`src/rtl/pcmcia_spi_ctrl.sv`:
```
// ---------------------------------------------------------------------------
// pcmcia_spi_ctrl
//
// Bridges card-bus I/O cycles to a single-byte SPI master (mode 0, MSB first).
// Four 8-bit I/O registers are decoded from A[1:0]:
//   0 DATA    write: load tx and start a transfer   read: last received byte
//   1 STATUS  read-only {3'b0, collision, overrun, int_sync, rx_valid, busy}
//   2 CTRL    {DIV[3:0], spare[2:0], ss_on}; SCLK half-period = DIV+1 clocks
//   3 reserved (reads 0, writes ignored)
//
// Ports
//   clk_26          system clock
//   RESET           asynchronous, active-high reset
//   A, D_in         host register offset and write data
//   D_out, ddir     host read data and "card drives bus" flag (combinational)
//   CE1, IOWR, IORD active-low card enable and I/O strobes
//   WAIT            active-low cycle stretch
//   SS, SCLK, MOSI  SPI master outputs; MISO SPI data in
//   INT             raw slave interrupt, synchronised and shown in STATUS[2]
//
// Configuration macro: PCSPI_WAIT_EN
//   defined   : a DATA read while busy drives WAIT low until the byte lands
//   undefined : WAIT is tied high and hosts poll STATUS[0]
//
// FSM states
//   state | meaning
//   IDLE  | SCLK low; a pending start (busy=1) drives MOSI=tx[7] and enters LOW
//   LOW   | SCLK low for DIV+1 clocks, then rise and sample MISO
//   HIGH  | SCLK high for DIV+1 clocks, then fall; next bit or DONE
//   DONE  | one clock: publish rx, update rx_valid/overrun, clear busy
// ---------------------------------------------------------------------------
module pcmcia_spi_ctrl #(
    parameter logic [3:0] DIV_RESET = 4'd3,
    parameter int         SYNC_STG  = 2
) (
    input  logic       clk_26,
    input  logic       RESET,
    input  logic [1:0] A,
    input  logic [7:0] D_in,
    output logic [7:0] D_out,
    output logic       ddir,
    input  logic       CE1,
    input  logic       IOWR,
    input  logic       IORD,
    output logic       WAIT,
    output logic       SS,
    output logic       SCLK,
    output logic       MOSI,
    input  logic       MISO,
    input  logic       INT
);

    typedef enum logic [1:0] {
        IDLE = 2'd0,
        LOW  = 2'd1,
        HIGH = 2'd2,
        DONE = 2'd3
    } state_t;

    // synchronisers and strobe edge detection
    logic [SYNC_STG-1:0] iowr_sr, iord_sr, int_sr;
    logic                iowr_s, iord_s, int_s;
    logic                iowr_d, iord_d;
    logic                wr_rise, rd_rise;
    logic                wr_edge_q;

    always_ff @(posedge clk_26 or posedge RESET) begin
        if (RESET) begin
            iowr_sr   <= '1;
            iord_sr   <= '1;
            int_sr    <= '0;
            iowr_d    <= 1'b1;
            iord_d    <= 1'b1;
            wr_edge_q <= 1'b0;
        end else begin
            iowr_sr   <= {iowr_sr[SYNC_STG-2:0], IOWR};
            iord_sr   <= {iord_sr[SYNC_STG-2:0], IORD};
            int_sr    <= {int_sr[SYNC_STG-2:0], INT};
            iowr_d    <= iowr_s;
            iord_d    <= iord_s;
            wr_edge_q <= wr_rise;
        end
    end

    assign iowr_s  = iowr_sr[SYNC_STG-1];
    assign iord_s  = iord_sr[SYNC_STG-1];
    assign int_s   = int_sr[SYNC_STG-1];
    assign wr_rise = iowr_s & ~iowr_d;
    assign rd_rise = iord_s & ~iord_d;

    // host cycle capture: address/data are re-captured every clock of an
    // active cycle, so the values seen just before the strobe rises win
    logic [1:0] wr_a, rd_a;
    logic [7:0] wr_d;
    logic       wr_cap, rd_cap;
    logic       wr_commit, rd_clr;

    always_ff @(posedge clk_26 or posedge RESET) begin
        if (RESET) begin
            wr_a   <= 2'd0;
            wr_d   <= 8'd0;
            wr_cap <= 1'b0;
            rd_a   <= 2'd0;
            rd_cap <= 1'b0;
        end else begin
            if (!iowr_s && !CE1) begin
                wr_a   <= A;
                wr_d   <= D_in;
                wr_cap <= 1'b1;
            end else if (wr_commit) begin
                wr_cap <= 1'b0;
            end
            if (!iord_s && !CE1) begin
                rd_a   <= A;
                rd_cap <= 1'b1;
            end else if (rd_rise) begin
                rd_cap <= 1'b0;
            end
        end
    end

    // commit one clock after the synced rising edge is seen
    assign wr_commit = wr_edge_q & wr_cap;
    assign rd_clr    = rd_rise & rd_cap;

    // register file and SPI byte engine
    state_t     state;
    logic       busy;
    logic [7:0] tx;
    logic [7:0] rx;
    logic [7:0] rx_sh;
    logic       rx_valid;
    logic       overrun;
    logic       collision;
    logic [3:0] div;
    logic [2:0] ctrl_mid;
    logic       ss_on;
    logic       sclk_q;
    logic       mosi_q;
    logic [3:0] ph_cnt;
    logic [2:0] bit_cnt;

    always_ff @(posedge clk_26 or posedge RESET) begin
        if (RESET) begin
            state     <= IDLE;
            busy      <= 1'b0;
            tx        <= 8'd0;
            rx        <= 8'd0;
            rx_sh     <= 8'd0;
            rx_valid  <= 1'b0;
            overrun   <= 1'b0;
            collision <= 1'b0;
            div       <= DIV_RESET;
            ctrl_mid  <= 3'd0;
            ss_on     <= 1'b0;
            sclk_q    <= 1'b0;
            mosi_q    <= 1'b0;
            ph_cnt    <= 4'd0;
            bit_cnt   <= 3'd0;
        end else begin
            // read-to-clear first; any set later in this block overrides it
            if (rd_clr && rd_a == 2'd0) begin
                rx_valid <= 1'b0;
            end
            if (rd_clr && rd_a == 2'd1) begin
                overrun   <= 1'b0;
                collision <= 1'b0;
            end

            if (wr_commit) begin
                case (wr_a)
                    2'd0: begin
                        if (busy) begin
                            collision <= 1'b1;
                        end else begin
                            tx   <= wr_d;
                            busy <= 1'b1;
                        end
                    end
                    2'd2: begin
                        div      <= wr_d[7:4];
                        ctrl_mid <= wr_d[3:1];
                        ss_on    <= wr_d[0];
                    end
                    default: ;
                endcase
            end

            case (state)
                IDLE: begin
                    sclk_q <= 1'b0;
                    if (busy) begin
                        mosi_q  <= tx[7];
                        ph_cnt  <= div;
                        bit_cnt <= 3'd0;
                        state   <= LOW;
                    end
                end
                LOW: begin
                    if (ph_cnt == 4'd0) begin
                        sclk_q <= 1'b1;
                        rx_sh  <= {rx_sh[6:0], MISO};
                        ph_cnt <= div;
                        state  <= HIGH;
                    end else begin
                        ph_cnt <= ph_cnt - 4'd1;
                    end
                end
                HIGH: begin
                    if (ph_cnt == 4'd0) begin
                        sclk_q <= 1'b0;
                        if (bit_cnt == 3'd7) begin
                            state <= DONE;
                        end else begin
                            tx      <= {tx[6:0], 1'b0};
                            mosi_q  <= tx[6];
                            bit_cnt <= bit_cnt + 3'd1;
                            ph_cnt  <= div;
                            state   <= LOW;
                        end
                    end else begin
                        ph_cnt <= ph_cnt - 4'd1;
                    end
                end
                DONE: begin
                    rx       <= rx_sh;
                    if (rx_valid) begin
                        overrun <= 1'b1;
                    end
                    rx_valid <= 1'b1;
                    busy     <= 1'b0;
                    state    <= IDLE;
                end
                default: state <= IDLE;
            endcase
        end
    end

    assign SS   = ~ss_on;
    assign SCLK = sclk_q;
    assign MOSI = mosi_q;

    // host read path
    logic [7:0] rd_mux;

    always_comb begin
        rd_mux = 8'd0;
        case (A)
            2'd0:    rd_mux = rx;
            2'd1:    rd_mux = {3'b000, collision, overrun, int_s, rx_valid, busy};
            2'd2:    rd_mux = {div, ctrl_mid, ss_on};
            default: rd_mux = 8'd0;
        endcase
    end

    assign ddir  = ~IORD & ~CE1;
    assign D_out = ddir ? rd_mux : 8'd0;

`ifdef PCSPI_WAIT_EN
    // registered: asserts one clock into the read, releases one clock after
    // DONE so the stretched read sees the freshly published rx byte
    logic wait_q;

    always_ff @(posedge clk_26 or posedge RESET) begin
        if (RESET) begin
            wait_q <= 1'b1;
        end else begin
            wait_q <= ~(~IORD & ~CE1 & (A == 2'd0) & busy);
        end
    end

    assign WAIT = wait_q;
`else
    assign WAIT = 1'b1;
`endif

endmodule

```
`config.mk`:
```
export PLATFORM = ihp-sg13g2
export DESIGN_NAME = pcmcia_spi_ctrl
export DESIGN_NICKNAME = d
export VERILOG_FILES = /design/src/rtl/pcmcia_spi_ctrl.sv
export SDC_FILE = /design/constraint.sdc
export NUM_CORES = 1
export LEC_CHECK = 0
export ABC_AREA = 1
export BUFFER_PORTS_ARGS = -buffer_cell sg13g2_buf_2
export CAP_MARGIN = 40
export CORE_AREA = 18 18 117 120
export CTS_CLUSTER_DIAMETER = 30
export CTS_CLUSTER_SIZE = 6
export DETAILED_ROUTE_END_ITERATION = 10
export DIE_AREA = 0 0 135 138
export GPL_ROUTABILITY_DRIVEN = 0
export PLACE_DENSITY = 0.83
export SYNTH_ARGS = -nofsm -noshare
export SYNTH_HDL_FRONTEND = slang
export SYNTH_SLANG_ARGS = --single-unit
export TNS_END_PERCENT = 50
```
`constraint.sdc`:
```
create_clock -name clk_26 -period 2.7 [get_ports clk_26]
set_input_delay 0.135 -clock clk_26 [delete_from_list [all_inputs] [get_ports clk_26]]
set_output_delay 0.135 -clock clk_26 [all_outputs]
set_load 0.005 [all_outputs]
```
=== Word-level counts from Yosys, hierarchy flattened ===
Cells that the tools add are included.

* Register bits: 70
* Output and inout port bits: 13

* Add/subtract/negate cells: 2
* Equal/unequal tests: 13
* Mux-type cells: 45
* Bitwise operators: 10
* Reductions and logical operators: 26

{| class="wikitable"
|+ Operator list
! cell !! number
|-
| $mux 8 || 7
|-
| $pmux 8 s3 || 1
|-
| $mux 1 || 21
|-
| $mux 4 || 4
|-
| $pmux 4 s3 || 1
|-
| $reduce_bool 2->1 || 6
|-
| $mux 3 || 3
|-
| $reduce_and 3->1 || 3
|-
| $eq 2x2->1 const B || 4
|-
| $logic_not 2->1 || 4
|-
| $mux 2 || 4
|-
| $ne 2x2->1 const B || 4
|-
| $pmux 2 s4 || 1
|-
| $eq 2x1->1 const B || 3
|-
| $pmux 3 s2 || 1
|-
| $reduce_and 2->1 || 3
|-
| $and 1x1->1 || 5
|-
| $not 1->1 || 5
|-
| $logic_and 1x1->1 || 4
|-
| $logic_not 4->1 || 1
|-
| $reduce_and 4->1 || 1
|-
| $sub 4x1->4 const B || 1
|-
| $add 3x1->3 const B || 1
|-
| $eq 3x3->1 const B || 1
|-
| 5 further kinds || 7
|}

=== Depth between registers and ports, before layout ===
Gate-level depths: netlist of the first run.

* Depth after elaboration: 8
* Mapped depth: 8

=== Worst setup path after synthesis of the first run ===
Ideal clock, no wire load.

* Path kind: reg-to-reg
* Start: reg state[0]
* End: reg tx[1]
* Setup time: 0.120 ns
* Data arrival time: 0.765 ns
* Data required time: 2.580 ns
* Slack: 1.815 ns
* Cell stages (with the launch flop): 9
* Path buffers: 0
* Period minus slack after synthesis: 0.885 ns
* Cell sequence: dfrbpq_1 inv_4 nand2_2 inv_2 o21ai_1 nor2_2 nor2_2 nand2_1 nand2_1

* Longest elaborated chain between the ends: 2

{| class="wikitable"
|+ Ends and longest elaborated chain
! item !! line !! text
|-
| start: declaration || 127 || <nowiki>state_t state;</nowiki>
|-
| start signal: assignment || 145 || <nowiki>state <= IDLE;</nowiki>
|-
| start signal: assignment || 196 || <nowiki>state <= LOW;</nowiki>
|-
| start signal: assignment || 204 || <nowiki>state <= HIGH;</nowiki>
|-
| $eq 2x2->1 || 189 || <nowiki>case (state)</nowiki>
|-
| $mux 8 || 189 ||
|-
| end signal: assignment || 176 || <nowiki>tx <= wr_d;</nowiki>
|-
| end signal: assignment || 215 || <nowiki>tx <= {tx[6:0], 1'b0};</nowiki>
|-
| end: declaration || 129 || <nowiki>logic [7:0] tx;</nowiki>
|}

No other way between the ends.
A chain may end at the register's enable or synchronous reset.

=== Worst setup path in the final report of the first run ===
* Start: reg ph_cnt[0]
* End: reg tx[1]

* Longest elaborated chain between the ends: 3

{| class="wikitable"
|+ Ends and longest elaborated chain
! item !! line !! text
|-
| start: declaration || 140 || <nowiki>logic [3:0] ph_cnt;</nowiki>
|-
| start signal: assignment || 194 || <nowiki>ph_cnt <= div;</nowiki>
|-
| start signal: assignment || 203 || <nowiki>ph_cnt <= div;</nowiki>
|-
| start signal: assignment || 206 || <nowiki>ph_cnt <= ph_cnt - 4'd1;</nowiki>
|-
| $logic_not 4->1 || 210 || <nowiki>if (ph_cnt == 4'd0) begin</nowiki>
|-
| $mux 8 || 210 ||
|-
| $mux 8 || 189 ||
|}

No other way between the ends.

==> results of run 1 <==
[registers in the layout, indices dropped and copies added (netlist names), 2 cells and up]
| signal | cells |
|---|---|
| int_sr | 2 |
| wr_a | 2 |
| div | 4 |
| rx | 8 |
| iord_sr | 2 |
| ph_cnt | 4 |
| rx_sh | 8 |
| bit_cnt | 3 |
| tx | 8 |
| wr_d | 8 |
| state | 2 |
| ctrl_mid | 3 |
| iowr_sr | 2 |
| rd_a | 2 |
[power by group]
group	internal, µW	switching (µW)
registers	1850	135
clock network	457	275
logic	268	381
total	2580	791
[cell usage after synthesis, drive strengths merged]
library cell / number / area share
a21oi: 12 / 0.019
a221oi: 3 / 0.0076
a22oi: 6 / 0.011
and3: 1 / 0.0022
buf: 7 / 0.012
dfrbpq: 70 / 0.60
inv: 38 / 0.038
mux2: 11 / 0.035
nand2: 85 / 0.11
nand2b: 2 / 0.0032
nand3: 11 / 0.017
nand4: 7 / 0.013
nor2: 42 / 0.055
nor2b: 9 / 0.014
nor3: 6 / 0.0095
o21ai: 30 / 0.047
tiehi: 1 / 0.0013
xnor2: 2 / 0.0050
xor2: 1 / 0.0025
[worst min-delay path: cells and delay by family]
kind	cells	cell delay (ns)
compound gates	1	0.07
buf+inv	2	0.11
simple gates	1	0.07
[repair_timing]
| item | CTS | global route |
|---|---|---|
| setup buffers | 0 | 0 |
| hold buffers | 11 | 1 |
| endpoints found under the hold margin | 11 | 1 |
[logic make-up after synthesis]
| kind of cell | count (synthesis) |
|---|---|
| AND/OR/NAND/NOR | 163 |
| flip-flops | 70 |
| AO/OA/AOI/OAI | 51 |
| buffers and inverters | 45 |
| multiplexers | 11 |
| XOR/XNOR | 3 |
| other | 1 |
[layout make-up]
class	instances	area [µm²]
flip-flops and latches	70	3430
fillers	438	2940
multi-input cells	228	2030
repair buffers	60	595
clock buffers	17	392
inverters	38	221
clock inverters	10	54.4
tie cells	1	7.26
[metal layers]
metal   share of wire  GRT usage  vias up
Metal5              0          0        -
Metal4          0.039          0        0
Metal3           0.41      0.111       65
Metal2           0.55      0.202     1143
Metal1              -          -     1324
[through the flow]
step	setup WS, ns	hold WS [ns]	instance area [µm²]
2_1_floorplan	1.14	0.167	5760
3_3_place_gp	1.50	0.184	6090
3_5_place_dp	1.45	0.189	6090
4_1_cts	1.45	0.00326	6710
5_1_grt	1.32	0.0906	6730
6_report	1.45	0.0954	6730
[worst min path at each step]
stage	from	end	cells after the start
global route	CE1	wr_a[0]	4
finish	CE1	wr_a[0]	4
global placement	int_sr[0]	int_sr[1]	0
CTS	D_in[2]	wr_d[2]	2
floorplan	INT	int_sr[0]	0
detailed placement	iord_sr[0]	iord_sr[1]	0
==> run_results.csv, run 1 <==
group,metric,value,unit
outcome,status,"finished with violations",
outcome,violations,"fanout limit",
timing,fin_crit,1.25,ns
timing,drv_fanout,1,
routing,drt_first_pass_iters,4,
worst_setup_path,crit_path_start_kind,"flop",
synthesis,synth-simple-area-share,0.225,
worst_setup_path,crit_chain,"nor2_2, nand3_1, nor2_2, buf_1, nor2_2, nand2_1, nand2_1",
worst_setup_path,arrival,1.47,ns
finish,fin_cells,424,
synthesis,synthMuxAreaShare,0.0347,
worst_setup_path,cp-endpoint,"tx[1]",
timing,hold_violations,0,
worst_setup_path,crit_path_end_kind,"flop",
routing,drcViolationCount,0,
timing,grt_setup_unrepaired,"false",
timing,max_slew.worst_pin.slew,0.348,ns
synthesis,avgSynthCellArea,16.7,µm²
worst_setup_path,crit_type,"reg -> reg",
worst_setup_path,crit_cells,7,
timing,maxSlewViolCount,0,
power_and_ir_drop,ir_drop,4.89,mV
floorplan,ios,30,
global_routing,track_usage,0.0761,
place,dpl.cell_count,385,
floorplan,chipHeight,138,µm
cts,numCtsBuffers,17,
timing,finClkSkew,0.00340,ns
flow_run,maxCapViolations,0,
finish,num-nets-final,433,
timing,fin_crit_sh,0.464,
power_and_ir_drop,leakagePower,0.230,µW
min_path,min-delay-path-class,"in -> reg",
finish,most-common-layout-cells,"nand2_1, dfrbpq_1, inv_1",
cts,cts_resized,0,
worst_setup_path,rr_startpoint,"ph_cnt[0]",
synthesis,ys.warnings.count,1,
power_and_ir_drop,finalPower,3370,µW
floorplan,core-area,9670,µm²
cts,clkLatencyLatePin,0.33,ns
worst_setup_path,critical_path.top_delay_family,"simple AND/OR/NAND/NOR gates",
worst_setup_path,reg2reg_setup_slack,1.45,ns
global_routing,antenna_found_initial,0,
worst_setup_path,crit_path_max_fanout,8,
finish,diodes,0,
routing,metal3_length,3890,µm
global_routing,grt_pass1_wl,15700,µm
global_routing,grt_overflow,0,
place,portBuffers,28,
global_routing,grt_max_degree,17,
floorplan,row_count,26,
routing,avgRoutedWirePerCell,22.5,µm
timing,setup_viol,0,
cts,cts_tree,"done",
worst_setup_path,required,2.91,ns
place,dp_hpwl,7240,µm
floorplan,dieArea,18600,µm²
worst_setup_path,path_buf_inv,1,
worst_setup_path,r2r_cells,7,
power_and_ir_drop,p_per_area,500,nW/µm²
synthesis,synth_comb_area_leader,"simple AND/OR/NAND/NOR gates",
finish,final_common_cell,"nand2_1",
synthesis,synth_fp_nets,361,
worst_setup_path,cp-startpoint,"ph_cnt[0]",
routing,wl_metal4,368,µm
worst_setup_path,cpMostUsedCell,"nor2_2",
floorplan,n_tap_cell,0,
synthesis,synth_area,5760,µm²
synthesis,syn_inst,344,
timing,fmax,799,MHz
cts,path_clk_slew,0.03,ns
routing,drtIter0Drc,251,
cts,cts_max_path_buffers,2,
global_routing,grt_pass1_vias,2556,
synthesis,synth_compound_area_frac,0.0851,
cts,root_buffer,"buf_4",
floorplan,initial_core_util,0.595,
finish,final_util,0.696,
timing,slew_headroom,0.861,
routing,metal2_length,5280,µm
cts,htreeDepth,4,
cts,cts_sinks,70,
routing,vias_per_cell,5.97,
synthesis,synth_cell_types,25,
worst_setup_path,cpPeakStageDelay,0.31,ns
routing,ant_nets,0,
routing,num_vias,2532,
synthesis,synth-xor-area-share,0.00757,
finish,area_growth,16.9,%
timing,final.setup.tns,0,ns
synthesis,ys_ff_latch,70,
finish,drive_gt1_frac,0.137,
synthesis,seq_area_frac_synth,0.596,
floorplan,die_width,135,µm
worst_setup_path,cp_slowest_cell,"nand3_1",
worst_setup_path,worst_r2r_endpoint,"tx[1]",
routing,totalWireLength,9530,µm
(Power assumes the default switching activity.)
==> inputs of run 2 (changes only) <==
--- a/config.mk
+++ b/config.mk
@@ -8,13 +8,13 @@
 export ABC_AREA = 1
 export BUFFER_PORTS_ARGS = -buffer_cell sg13g2_buf_2
 export CAP_MARGIN = 40
-export CORE_AREA = 18 18 117 120
+export CORE_AREA = 18 18 125 128
 export CTS_CLUSTER_DIAMETER = 30
 export CTS_CLUSTER_SIZE = 6
 export DETAILED_ROUTE_END_ITERATION = 10
-export DIE_AREA = 0 0 135 138
+export DIE_AREA = 0 0 143 146
 export GPL_ROUTABILITY_DRIVEN = 0
-export PLACE_DENSITY = 0.83
+export PLACE_DENSITY = 0.75
 export SYNTH_ARGS = -nofsm -noshare
 export SYNTH_HDL_FRONTEND = slang
 export SYNTH_SLANG_ARGS = --single-unit
==> constraint.sdc (replaced) <==
create_clock -name clk_26 -period 1.1 [get_ports clk_26]
set_input_delay 0.055 -clock clk_26 [delete_from_list [all_inputs] [get_ports clk_26]]
set_output_delay 0.055 -clock clk_26 [all_outputs]
set_load 0.005 [all_outputs]
==> run 2 against run 1 <==
The run still ends with fanout limit unresolved. Cell count grew 3.1%. Via count shrank 1.9%. Combinational power grew to 2.5 times the previous value. Critical endpoint is now ph_cnt[3]. Core utilization shrank 8.4 points. Largest cell class unchanged. Maximum frequency grew 23%. Register-to-register slack lost 1.4 ns. Highest routed layer unchanged. Setup slack lost 1.4 ns. Cell area grew 2.5%. Wire length shrank 2.2%.
==> run_results.csv, run 2 (same netlist as run 1, synthesis figures left out) <==
group,metric,value,unit
worst_setup_path,rr_startpoint,"state[1]",
cts,cts_max_path_buffers,2,
cts,cts_tree,"done",
worst_setup_path,required,1.31,ns
timing,fin_crit_sh,0.925,
routing,drcViolationCount,0,
finish,diodes,0,
flow_run,maxCapViolations,0,
timing,fin_crit,1.02,ns
routing,totalWireLength,9320,µm
finish,num-nets-final,446,
timing,maxSlewViolCount,0,
power_and_ir_drop,leakagePower,0.320,µW
power_and_ir_drop,ir_drop,12.2,mV
routing,drt_first_pass_iters,4,
worst_setup_path,reg2reg_setup_slack,0.08,ns
cts,clkLatencyLatePin,0.34,ns
finish,final_util,0.612,
finish,most-common-layout-cells,"nand2_1, dfrbpq_1, inv_1",
place,portBuffers,28,
cts,htreeDepth,4,
floorplan,core-area,11300,µm²
timing,finClkSkew,0.00751,ns
worst_setup_path,worst_r2r_endpoint,"ph_cnt[3]",
floorplan,ios,30,
floorplan,n_tap_cell,0,
routing,num_vias,2485,
worst_setup_path,cp-startpoint,"state[1]",
timing,drv_fanout,1,
finish,area_growth,19.9,%
worst_setup_path,cp-endpoint,"ph_cnt[3]",
place,placed_cell_area,6190,µm²
global_routing,grt_pass1_wl,15300,µm
floorplan,row_count,28,
worst_setup_path,crit_type,"reg -> reg",
finish,final_common_cell,"nand2_1",
worst_setup_path,crit_path_end_kind,"flop",
finish,fillers,568,
worst_setup_path,arrival,1.23,ns
timing,max_slew.worst_pin.slew,0.312,ns
routing,avgRoutedWirePerCell,21.3,µm
finish,multi_input_area,2040,µm²
min_path,min-delay-path-class,"in -> reg",
finish,regArea,3440,µm²
routing,vias_per_cell,5.69,
cts,cts_sinks,70,
floorplan,dieArea,20900,µm²
finish,fin_cells,437,
finish,final_area,6900,µm²
global_routing,grt_pass1_vias,2590,
finish,drive_gt1_frac,0.178,
power_and_ir_drop,p_per_area,1210,nW/µm²
global_routing,grt_overflow,0,
place,place_ws,0.0558,ns
place,dpl.cell_count,394,
outcome,status,"finished with violations",
timing,setup_viol,0,
timing,layout_setup_ws,0.0825,ns
outcome,violations,"fanout limit",
cts,path_clk_slew,0.03,ns
worst_setup_path,r2r_cells,7,
place,dp_hpwl,6890,µm
global_routing,track_usage,0.0656,
global_routing,antenna_found_initial,0,
worst_setup_path,crit_path_start_kind,"flop",
floorplan,initial_core_util,0.510,
floorplan,chipHeight,146,µm
timing,slew_headroom,0.876,
worst_setup_path,crit_path_max_fanout,5,
timing,fmax,983,MHz
global_routing,grt_max_degree,17,
routing,drtIter0Drc,221,
routing,ant_nets,0,
cts,numCtsBuffers,17,
timing,hold_violations,0,
cts,root_buffer,"buf_4",
floorplan,die_width,143,µm
run 2: cell types whose count changed in the layout (fill, tap and decap cells not counted), moves of 3 or more:
cell | previous run | this run
dfrbpq_2 | 0 | 4
buf_2 | 28 | 35
inv_2 | 2 | 5
inv_1 | 44 | 41
dfrbpq_1 | 70 | 66
buf_4 | 1 | 5
run 2: layer usage:
| metal | wire, µm | share of wire | global-route usage | vias up |
|---|---|---|---|---|
| Metal5 | 0 | 0 | 0 | - |
| Metal4 | 208 | 0.022 | 0 | 0 |
| Metal3 | 3990 | 0.43 | 0.108 | 37 |
| Metal2 | 5120 | 0.55 | 0.159 | 1090 |
| Metal1 | - | - | - | 1358 |
run 2: layout make-up:
| type | instances | share of cell area |
|---|---|---|
| flip-flops and latches | 70 | 0.498 |
| multi-input cells | 228 | 0.296 |
| repair buffers | 73 | 0.107 |
| clock buffers | 17 | 0.0568 |
| inverters | 38 | 0.0329 |
| clock inverters | 10 | 0.00789 |
| tie cells | 1 | 0.00105 |
run 2: worst min path at each step:
stage	startpoint	endpoint	cells past startpoint
CTS	A[0]	rd_a[0]	3
global placement	INT	int_sr[0]	1
floorplan	INT	int_sr[0]	0
finish	CE1	rd_a[0]	4
detailed placement	INT	int_sr[0]	1
global route	CE1	rd_a[1]	4
run 2: stage by stage:
step | setup TNS (ns) | power, µW | hold slack (ns)
floorplan | 0 | 6000 | 0.0872
global placement | 0 | 6420 | 0.147
detailed placement | 0 | 6480 | 0.148
CTS | 0 | 8330 | 0.0123
global route | -0.00459 | 8780 | 0.00686
finish | 0 | 8340 | 0.0208
run 2: where the power goes:
group	internal (µW)	switching, µW
clock network	1120	692
logic	713	935
registers	4560	326
total	6390	1950
run 2: worst max-delay path, stage by stage, from the launching register on:
cell and delay [ns]:
dfrbpq_1 0.23, nand2_2 0.10, buf_1 0.10, nor3_1 0.16, nand2_1 0.09, nand2b_1 0.10
nand2_1 0.08, nand2_1 0.04
run 2: repair_timing:
action                                  4_1_cts  5_1_grt
setup buffers                                 0        3
endpoints found under the setup margin        0       16
endpoints found under the hold margin        18        0
resized for setup                             0        9
hold buffers                                 13        0
==> inputs of run 3 (changes only) <==
--- a/config.mk
+++ b/config.mk
@@ -8,13 +8,15 @@
 export ABC_AREA = 1
 export BUFFER_PORTS_ARGS = -buffer_cell sg13g2_buf_2
 export CAP_MARGIN = 40
-export CORE_AREA = 18 18 125 128
+export CELL_PAD_IN_SITES_DETAIL_PLACEMENT = 1
+export CELL_PAD_IN_SITES_GLOBAL_PLACEMENT = 2
+export CORE_AREA = 18 18 146 149
 export CTS_CLUSTER_DIAMETER = 30
 export CTS_CLUSTER_SIZE = 6
 export DETAILED_ROUTE_END_ITERATION = 10
-export DIE_AREA = 0 0 143 146
+export DIE_AREA = 0 0 164 167
 export GPL_ROUTABILITY_DRIVEN = 0
-export PLACE_DENSITY = 0.75
+export PLACE_DENSITY_LB_ADDON = 0.1
 export SYNTH_ARGS = -nofsm -noshare
 export SYNTH_HDL_FRONTEND = slang
 export SYNTH_SLANG_ARGS = --single-unit
==> run 3 against run 2 <==
The flow still finishes with violations (fanout limit). Sequential share of layout area fell by 0.31 points. Total power is 1.1% higher. Global-route usage shrank 0.78 points. Sequential power is essentially flat. Cell area grew 0.58%. First-iteration DRC count down 69%. Setup slack better by 0.023 ns. Cell count grew 0.69%. Critical path type unchanged. Largest power group unchanged.
==> run_results.csv, run 3 (same netlist as run 1, synthesis figures left out) <==
group,metric,value,unit
finish,final_common_cell,"nand2_1",
timing,fin_crit,0.995,ns
outcome,violations,"fanout limit",
cts,clkLatencyLatePin,0.33,ns
routing,drt_first_pass_iters,4,
floorplan,core-area,16400,µm²
power_and_ir_drop,pwr-share-seq,0.578,
global_routing,grt_pass1_wl,17900,µm
worst_setup_path,cp-endpoint,"tx[2]",
timing,setup_viol,0,
worst_setup_path,r2r_cells,9,
finish,diodes,0,
timing,drv_fanout,1,
power_and_ir_drop,intPower,6410,µW
floorplan,dieArea,27400,µm²
global_routing,antenna_found_initial,0,
worst_setup_path,reg2reg_setup_slack,0.11,ns
worst_setup_path,crit_path_max_fanout,5,
timing,max_slew.worst_pin.slew,0.326,ns
place,portBuffers,28,
power_and_ir_drop,power_switching,2020,µW
min_path,min-delay-path-class,"in -> reg",
routing,avgRoutedWirePerCell,24.6,µm
floorplan,die_width,164,µm
power_and_ir_drop,finalPower,8430,µW
floorplan,n_tap_cell,0,
timing,finClkSkew,0.00401,ns
floorplan,initial_core_util,0.351,
routing,totalWireLength,10800,µm
global_routing,grt_max_degree,17,
outcome,status,"finished with violations",
routing,drcViolationCount,0,
routing,num_vias,2500,
global_routing,grt_pass1_vias,2787,
cts,root_buffer,"buf_4",
global_routing,grt_overflow,0,
cts,cts_tree,"done",
cts,path_clk_slew,0.03,ns
power_and_ir_drop,leakagePower,0.592,µW
timing,maxSlewViolCount,0,
power_and_ir_drop,p_sw_frac,0.240,
cts,cts_max_path_buffers,2,
finish,area_growth,20.6,%
worst_setup_path,crit_path_start_kind,"flop",
timing,fin_crit_sh,0.904,
routing,ant_nets,0,
cts,cts_sinks,70,
worst_setup_path,rr_startpoint,"state[0]",
cts,htreeDepth,4,
global_routing,track_usage,0.0578,
flow_run,maxCapViolations,0,
floorplan,ios,30,
worst_setup_path,arrival,1.21,ns
floorplan,chipHeight,167,µm
timing,hold_violations,0,
worst_setup_path,worst_r2r_endpoint,"tx[2]",
routing,drtIter0Drc,68,
power_and_ir_drop,p_per_area,1220,nW/µm²
power_and_ir_drop,ir_drop,8.22,mV
routing,vias_per_cell,5.68,
timing,fmax,1010,MHz
power_and_ir_drop,clkPwrFrac,0.220,
cts,numCtsBuffers,17,
finish,num-nets-final,449,
worst_setup_path,required,1.31,ns
worst_setup_path,crit_type,"reg -> reg",
min_path,whs_path_depth,3,
finish,drive_gt1_frac,0.175,
timing,slew_headroom,0.870,
place,dp_hpwl,8150,µm
worst_setup_path,cp-startpoint,"state[0]",
finish,most-common-layout-cells,"nand2_1, dfrbpq_1, inv_1",
floorplan,row_count,34,
finish,final_util,0.423,
worst_setup_path,crit_path_end_kind,"flop",
power_and_ir_drop,pwr-share-comb,0.202,
## run 3: worst min path at each step
stage	startpoint	endpoint	slack [ns]
after CTS	CE1	rd_a[1]	0.02
after global placement	INT	int_sr[0]	0.15
after floorplan	INT	int_sr[0]	0.09
after detailed placement	INT	int_sr[0]	0.15
final	A[0]	wr_a[0]	0.03
after global routing	A[0]	wr_a[0]	0.04
## run 3: cell type report
type | instances | area, µm²
clock buffers | 17 | 392
repair buffers | 76 | 789
multi-input cells | 228 | 2030
tie cells | 1 | 7.26
fillers | 1142 | 9470
flip-flops and latches | 70 | 3430
inverters | 38 | 230
clock inverters | 10 | 54.4
## run 3: worst max-delay path: stages (launching register included)
cell	delay [ns]
dfrbpq_2	0.22
inv_4	0.03
nand2_2	0.07
inv_2	0.04
o21ai_1	0.09
nor2_2	0.14
buf_2	0.12
nor2_1	0.04
nor2_1	0.07
nand2_1	0.05
## run 3: power by group through the flow
stage | clock network, µW | logic [µW] | registers [µW]
final | 1860 | 1700 | 4880
after global routing | 2020 | 1980 | 4950
after CTS | 1910 | 1710 | 4870
after detailed placement | 0 | 1680 | 4900
after global placement | 0 | 1660 | 4890
after floorplan | 0 | 1200 | 4800
## run 3: what timing repair did
action	4_1_cts	5_1_grt
resized for setup	0	8
setup endpoints to repair	1	16
hold endpoints to repair	13	0
setup buffers	0	3
pin swaps	0	3
hold buffers	13	0
## run 3: per-layer routing
layer   routed length [µm]  track usage  up-vias
Metal1                   -            -     1354
Metal2                6250        0.150     1130
Metal3                4480       0.0878       16
Metal4                  87            0        0
Metal5                   0            0        -
## run 3: through the flow
step / hold WS, ns / TNS [ns] / cells / worst slack [ns] / cell area (µm²)
global placement: 0.147 / 0 / 398 / 0.0854 / 6230
finish: 0.0275 / 0 / 440 / 0.105 / 6940
CTS: 0.0180 / 0 / 437 / 0.00755 / 6880
floorplan: 0.0872 / 0 / 344 / 0.215 / 5760
global route: 0.0359 / -0.00167 / 440 / -0.00167 / 6940
detailed placement: 0.147 / 0 / 398 / 0.0306 / 6230
